<file path="src/rtl/serial_pattern_gen.sv">
// Serial bit-stream transmitter: latches pattern/length/reps on start and shifts the
// pattern out MSB-first, repeating the frame reps+1 times. Optional even-parity bit per frame
// is enabled by defining SERIAL_PATTERN_GEN_PARITY_EN.
module serial_pattern_gen #(
    parameter int MAX_LEN = 16,
    parameter int CNT_W   = 5,
    parameter int REP_W   = 4
) (
    input  logic               clk,
    input  logic               rst,
    input  logic               start,
    input  logic [MAX_LEN-1:0] pattern,
    input  logic [CNT_W-1:0]   length,
    input  logic [REP_W-1:0]   reps,
    output logic               X,
    output logic               valid,
    output logic               busy,
    output logic               done
);

    typedef enum logic [1:0] {
        IDLE  = 2'd0,
        SHIFT = 2'd1,
`ifdef SERIAL_PATTERN_GEN_PARITY_EN
        PAR   = 2'd2,
`endif
        FIN   = 2'd3
    } state_t;

`ifdef SERIAL_PATTERN_GEN_PARITY_EN
    // Even parity over the low n bits of a pattern.
    function automatic logic even_parity(input logic [MAX_LEN-1:0] bits, input logic [CNT_W-1:0] n);
        logic p;
        p = 1'b0;
        for (int i = 0; i < MAX_LEN; i++) begin
            p = p ^ (bits[i] & (CNT_W'(i) < n));
        end
        return p;
    endfunction
`endif

    state_t             state_q, state_d;
    logic [MAX_LEN-1:0] pat_q, pat_d;
    logic [CNT_W-1:0]   len_q, len_d;
    logic [CNT_W-1:0]   idx_q, idx_d;
    logic [REP_W-1:0]   reps_q, reps_d;
    logic [REP_W-1:0]   frame_q, frame_d;
    logic               x_q, x_d;
    logic               valid_q, valid_d;
    logic               busy_q, busy_d;
    logic               done_q, done_d;
`ifdef SERIAL_PATTERN_GEN_PARITY_EN
    logic               par_q, par_d;
`endif

    logic [CNT_W-1:0]   len_clamp_s;
    logic [MAX_LEN-1:0] start_shift_s;
    logic [MAX_LEN-1:0] top_shift_s;
    logic [MAX_LEN-1:0] next_shift_s;

    // Lengths above MAX_LEN are clamped; shifted copies give the bit to send next.
    assign len_clamp_s   = (length > CNT_W'(MAX_LEN)) ? CNT_W'(MAX_LEN) : length;
    assign start_shift_s = pattern >> (len_clamp_s - CNT_W'(1));
    assign top_shift_s   = pat_q >> (len_q - CNT_W'(1));
    assign next_shift_s  = pat_q >> (idx_q - CNT_W'(1));

    // State, latched transmission parameters and registered outputs.
    always_ff @(posedge clk) begin
        if (rst) begin
            state_q <= IDLE;
            pat_q   <= {MAX_LEN{1'b0}};
            len_q   <= {CNT_W{1'b0}};
            idx_q   <= {CNT_W{1'b0}};
            reps_q  <= {REP_W{1'b0}};
            frame_q <= {REP_W{1'b0}};
            x_q     <= 1'b0;
            valid_q <= 1'b0;
            busy_q  <= 1'b0;
            done_q  <= 1'b0;
`ifdef SERIAL_PATTERN_GEN_PARITY_EN
            par_q   <= 1'b0;
`endif
        end else begin
            state_q <= state_d;
            pat_q   <= pat_d;
            len_q   <= len_d;
            idx_q   <= idx_d;
            reps_q  <= reps_d;
            frame_q <= frame_d;
            x_q     <= x_d;
            valid_q <= valid_d;
            busy_q  <= busy_d;
            done_q  <= done_d;
`ifdef SERIAL_PATTERN_GEN_PARITY_EN
            par_q   <= par_d;
`endif
        end
    end

    // Next-state logic; outputs are computed for the next cycle and registered.
    always_comb begin
        state_d = state_q;
        pat_d   = pat_q;
        len_d   = len_q;
        idx_d   = idx_q;
        reps_d  = reps_q;
        frame_d = frame_q;
        x_d     = 1'b0;
        valid_d = 1'b0;
        busy_d  = 1'b0;
        done_d  = 1'b0;
`ifdef SERIAL_PATTERN_GEN_PARITY_EN
        par_d   = par_q;
`endif
        case (state_q)
            IDLE, FIN: begin
                if (start) begin
                    pat_d   = pattern;
                    len_d   = len_clamp_s;
                    reps_d  = reps;
                    frame_d = {REP_W{1'b0}};
`ifdef SERIAL_PATTERN_GEN_PARITY_EN
                    par_d   = even_parity(pattern, len_clamp_s);
`endif
                    if (len_clamp_s == {CNT_W{1'b0}}) begin
                        state_d = FIN;
                        done_d  = 1'b1;
                    end else begin
                        state_d = SHIFT;
                        idx_d   = len_clamp_s - CNT_W'(1);
                        x_d     = start_shift_s[0];
                        valid_d = 1'b1;
                        busy_d  = 1'b1;
                    end
                end else begin
                    state_d = IDLE;
                end
            end
            SHIFT: begin
                valid_d = 1'b1;
                busy_d  = 1'b1;
                if (idx_q != {CNT_W{1'b0}}) begin
                    idx_d = idx_q - CNT_W'(1);
                    x_d   = next_shift_s[0];
                end else begin
`ifdef SERIAL_PATTERN_GEN_PARITY_EN
                    state_d = PAR;
                    x_d     = par_q;
`else
                    if (frame_q < reps_q) begin
                        frame_d = frame_q + REP_W'(1);
                        idx_d   = len_q - CNT_W'(1);
                        x_d     = top_shift_s[0];
                    end else begin
                        state_d = FIN;
                        valid_d = 1'b0;
                        busy_d  = 1'b0;
                        done_d  = 1'b1;
                    end
`endif
                end
            end
`ifdef SERIAL_PATTERN_GEN_PARITY_EN
            PAR: begin
                if (frame_q < reps_q) begin
                    state_d = SHIFT;
                    frame_d = frame_q + REP_W'(1);
                    idx_d   = len_q - CNT_W'(1);
                    x_d     = top_shift_s[0];
                    valid_d = 1'b1;
                    busy_d  = 1'b1;
                end else begin
                    state_d = FIN;
                    done_d  = 1'b1;
                end
            end
`endif
            default: begin
                state_d = IDLE;
            end
        endcase
    end

    assign X     = x_q;
    assign valid = valid_q;
    assign busy  = busy_q;
    assign done  = done_q;

endmodule

</file>
<file path="config.mk">
export PLATFORM = asap7
export DESIGN_NAME = serial_pattern_gen
export DESIGN_NICKNAME = d
export VERILOG_FILES = /design/src/rtl/serial_pattern_gen.sv
export SDC_FILE = /design/constraint.sdc
export NUM_CORES = 1
export LEC_CHECK = 0
export ABC_AREA = 1
export ABC_CLOCK_PERIOD_IN_PS = 285
export BUFFER_PORTS_ARGS = -buffer_cell BUFx2_ASAP7_75t_R
export CORE_MARGIN = 1.5
export CORE_UTILIZATION = 60
export CORNER = BC
export CTS_CLUSTER_DIAMETER = 15
export DETAILED_ROUTE_END_ITERATION = 10
export PLACE_DENSITY = 0.79
export SETUP_SLACK_MARGIN = 30.0
export SLEW_MARGIN = 20
export SYNTH_ARGS = -nofsm -noshare
export SYNTH_HDL_FRONTEND = slang
export SYNTH_SLANG_ARGS = --single-unit
</file>
<file path="constraint.sdc">
# times in ps, capacitances in fF
create_clock -name clk -period 285 [get_ports clk]
set_input_delay 0 -clock clk [delete_from_list [all_inputs] [get_ports clk]]
set_output_delay 0 -clock clk [all_outputs]
set_load 1 [all_outputs]
</file>
# After elaboration in Yosys (flattened, before gate mapping)
# Index checks and enable logic that the tools add are counted.
# word_totals
reg_bits,39
in_bits,28
elab_cells,65
# classes
addsub,4
magnitude_cmp,2
eq_ne,8
shift,3
muxes,30
reduce_logical,9
# ops
cell,n
$shr 16x5->1,3
$mux 5,5
$sub 5x1->5 const B,3
$mux 1,12
$mux 4,3
$ne 2x2->1 const B,5
$pmux 5 s2,1
$mux 2,4
$pmux 4 s2,1
$reduce_and 4->1,2
$pmux 1 s2,3
$gt 5x5->1 const B,1
$logic_not 5->1,1
$reduce_bool 5->1,1
$add 4x1->4 const B,1
$lt 4x4->1,1
$pmux 2 s2,1
$reduce_and 2->1,2
$ne 3x3->1 const B,1
$eq 2x1->1 const B,1
$eq 2x2->1 const B,1
$logic_not 2->1,1
$reduce_bool 2->1,1
$reduce_or 2->1,1

# Longest topological paths before layout
# logic_depth
depth_word,7
mapped_depth,11
depth_no_buf,10

# Worst setup path after synthesis
# Ideal clock, no wire load.
# synth_path
path_kind,register to register
from,register idx_q[1]
to,register idx_q[3]
setup_ps,15.4
t_arrival_ps,194.6
t_required_ps,269.6
path_slack_ps,75.0
stages_incl_launch_ff,11
path_buffers,2
synth_period_minus_slack_ps,210.0
path_cell_list,DFFHQNx1 BUFx6f NAND2x2 NOR2x2 NAND3x2 INVx4 NAND2x2 AOI21x1 BUFx6f AND2x2 NOR2x2
# synth_between
elab_chain_len,3
word_cells_on_any_way,6
# synth_lines
item,line,source
"start, declared",45,"logic [CNT_W-1:0] idx_q, idx_d;"
"start signal, assigned",73,idx_q <= {CNT_W{1'b0}};
"start signal, assigned",87,idx_q <= idx_d;
$sub 5x1->5 / $reduce_bool 5->1 (equally long branches),"143, 142",
$mux 5 / $ne 3x3->1 (equally long branches),-,
$pmux 5 s2 / $reduce_and 4->1 (equally long branches),-,
# Several ways; a longest one is shown, not always the timed one.
# A chain may end at the register's enable or synchronous reset.

# Worst setup path in the final report
# layout_path
from,register idx_q[0]
to,register idx_q[1]
# Same word-level chain as after synthesis.

==> impl_results.md <==
* Outcome: finished clean
* Clock Latency Late Sink at 42 ps
* Die W at approximately 11 um
* Critical path's slowest cell: DFFHQNx1
* Count leader, synth: NOR2x1
* Crit path max fanout at 11
* Area contributors post-synth: DFFHQNx1, NOR2x1, AOI21x1, OAI21x1, INVx1
* Fin crit period at ~220 ps
* Fin Clk Skew at 3.973 ps
* Number of synthesized register bits at 39
* Number of global-route vias before repair at 3,069
* Main synth FF type: DFFHQNx1
* Commonest cells in the netlist: NOR2x1, INVx1, DFFHQNx1
* Design area at 50.39 sq um
* Vias post-DR at between 3,000 and 4,000
* DRC violations left at 0
* Arrival time at the worst endpoint at 259 ps
* H-tree depth at 2
* Adder-cell share of the synthesized area at 0%
* Ports at 32
* # rows at 30
* Max Fclk at 4.451 GHz
* CP peak stage delay at 48 ps
* Vias/cell at 6.547
* Hold Vio Cnt, Final at 0
* RSZ-0062 raised after global routing: no
* Nets at between 400 and 500
* Share of cells above drive strength 1 at between 30 and 40%
* Leak at 0.02887 uW
* Syn Area/Cell at 0.1208 sq um
* DRT Pass-1 Iters at 4
* Post-synthesis compound-gate area fraction at 32.82%
* Setup Fix Bufs, Post-CTS at 0
* Netlist cell types at 32
* Per-cell routed wire length at 1.742 um
* ANT cells at 0
* Top-area cell type share of the netlist area at 27.52%
* Mapped cell area at between 40 and 50 sq um
* Main combinational cell family by area after synthesis: compound AO/OA/AOI/OAI gates
* Post-DP HPWL at 614.5 um
* Crit path kind: reg2reg
* Worst-case clock buffer depth at 2
* Root buffer cell: BUFx2
* Initial DRC count at 43
* Largest net degree at the start of global routing at 23
* GRT overflow at 0
* Setup TNS at 0 ps
* Worst setup EP type: flip-flop
* Max_cap viols at 0
* GR Util All Layers at under 10%
* Crit-path cells: NAND2x2, NOR2x2, NAND3x2, INVx4, NAND2x2, AOI21x1, AND2x2, NOR2x2
* CTS tree: built
* P&R area growth vs syn at 21.95%
* Total CTS buffers at 5
* Worst Path Required at 319 ps
* Top delay family on crit path: simple AND/OR/NAND/NOR gates
* Pins Over Slew Limit at 0
* Post-Syn Nets at 370
* Post_cts resized at 0
* Sequential share of the synthesized area at 27.52%
* Xor-xnor portion of the synthesized cell area at 3.881%
* Mapped Cells at roughly 340
* Detail Route Antenna Nets at 0
* Die ar. at 127.6 sq um
* Core Area at 66.92 sq um
* First-pass GRT wire length at 1.426 mm
* Async set-reset flop share out of synthesis at 0%
* Worst slew pin tran at 143.6 ps
* Num Clock Sinks at 39
* CP bufs+invs at 1
* Final GP Congestion at 0.5509
* Period utilization at 78.83%
* Type of origin of the critical path: flip-flop
* Simple-Gate Fraction of Synth Area at 26.99%
* Max_slew headroom at 55.13%
* Worst VDD drop at around 0.0044 V
* Synth warn at 1
* Pwr dens at around 16,000 mW/mm^2
* Die extent in y at roughly 11 um
* Placed cell area at 44.40 sq um
* Final wirelength at 857 um
* I/O Buffers at 31
* Initial Utilization at around three fifths
* Setup-failing EPs final at 0
* Hold Path Class: in2reg
* Clk slew on worst S/H paths at 30 ps
* Leading area contributor after synthesis: DFFHQNx1
[flip-flops by register name, summed over array words and instances (netlist names)]
| name | flops |
|---|---|
| pat_q | 16 |
| idx_q | 5 |
| frame_q | 4 |
| busy | 1 |
| reps_q | 4 |
| X | 1 |
| done | 1 |
| len_q | 5 |
| state_q | 2 |
[layout by cell type (no fill, tap or decap), drive strengths merged, types with 2 or more instances in the layout]
cell	instances
INV	45
OAI22	5
AOI211	3
NAND2	21
OA211	7
BUF	108
OA21	18
AOI21	32
AND3	4
NOR3	8
AOI22	3
OR4	2
AND2	9
XOR2	9
AO21	19
NAND3	2
NOR2	63
OAI21	31
DFFHQN	39
[through the flow]
| stage | utilization, % | instances | worst slack [ps] | power, uW | hold WS, ps |
|---|---|---|---|---|---|
| floorplan | - | 342 | 75.00 | 545.2 | 5.571 |
| CTS | 75.19 | 491 | 61.10 | 806.8 | 0.006502 |
| global route | 75.29 | 492 | 50.79 | 829.9 | 0.1627 |
| global placement | 66.34 | 422 | 65.82 | 572.7 | 17.09 |
| detailed placement | 66.34 | 422 | 60.32 | 576.4 | 17.65 |
| finish | 75.29 | 492 | 60.34 | 809.9 | 2.116 |
[worst paths after layout]
path / end / cells after the start / slack, ps / startpoint
min reg2reg: pat_q[14] / 1 / 43 / pat_q[14]
min: len_q[4] / 4 / 2 / length[4]
max: idx_q[1] / 8 / 60 / idx_q[0]
max reg2reg: idx_q[1] / 8 / 60 / idx_q[0]
[power breakdown]
part	switching, uW	total (uW)	leakage, uW	internal (uW)
registers	30.7	270	0.00629	239
logic	184	322	0.0212	137
clock network	77.7	219	0.00136	141
[cells by family after synthesis]
group                     after synthesis
AOI/OAI and AO/OA                     119
DFF                                    39
buffers and inverters                  63
xor gates and xnor gates               10
and+or+nand+nor                       111
[layout make-up]
type                            instances  area, sq um
Multi-Input combinational cell        240        26.32
Tap cell                               60        1.750
Clock buffer                            8        1.473
Sequential cell                        39        11.37
Inverter                               45        2.027
Fill cell                             308        16.53
Timing Repair Buffer                  100        7.450
[worst reg2reg max path, stage delays in order, from the launching register on]
cell      delay [ps]
DFFHQNx1          48
NAND2x2           29
NOR2x2            20
NAND3x2           24
INVx4             13
NAND2x2           15
AOI21x1           30
AND2x2            32
NOR2x2             7
[per-layer routing]
metal,track usage [%],wire (um)
M7,0,0
M6,0,0
M5,2.258,27
M4,2.569,77
M3,17.30,427
M2,19.74,325
[what timing repair did]
| action | CTS | global route |
|---|---|---|
| hold buffers | 61 | 1 |
| setup endpoints to repair | 0 | 0 |
| endpoints found under the hold margin | 30 | 1 |
(Power assumes the default switching activity.)
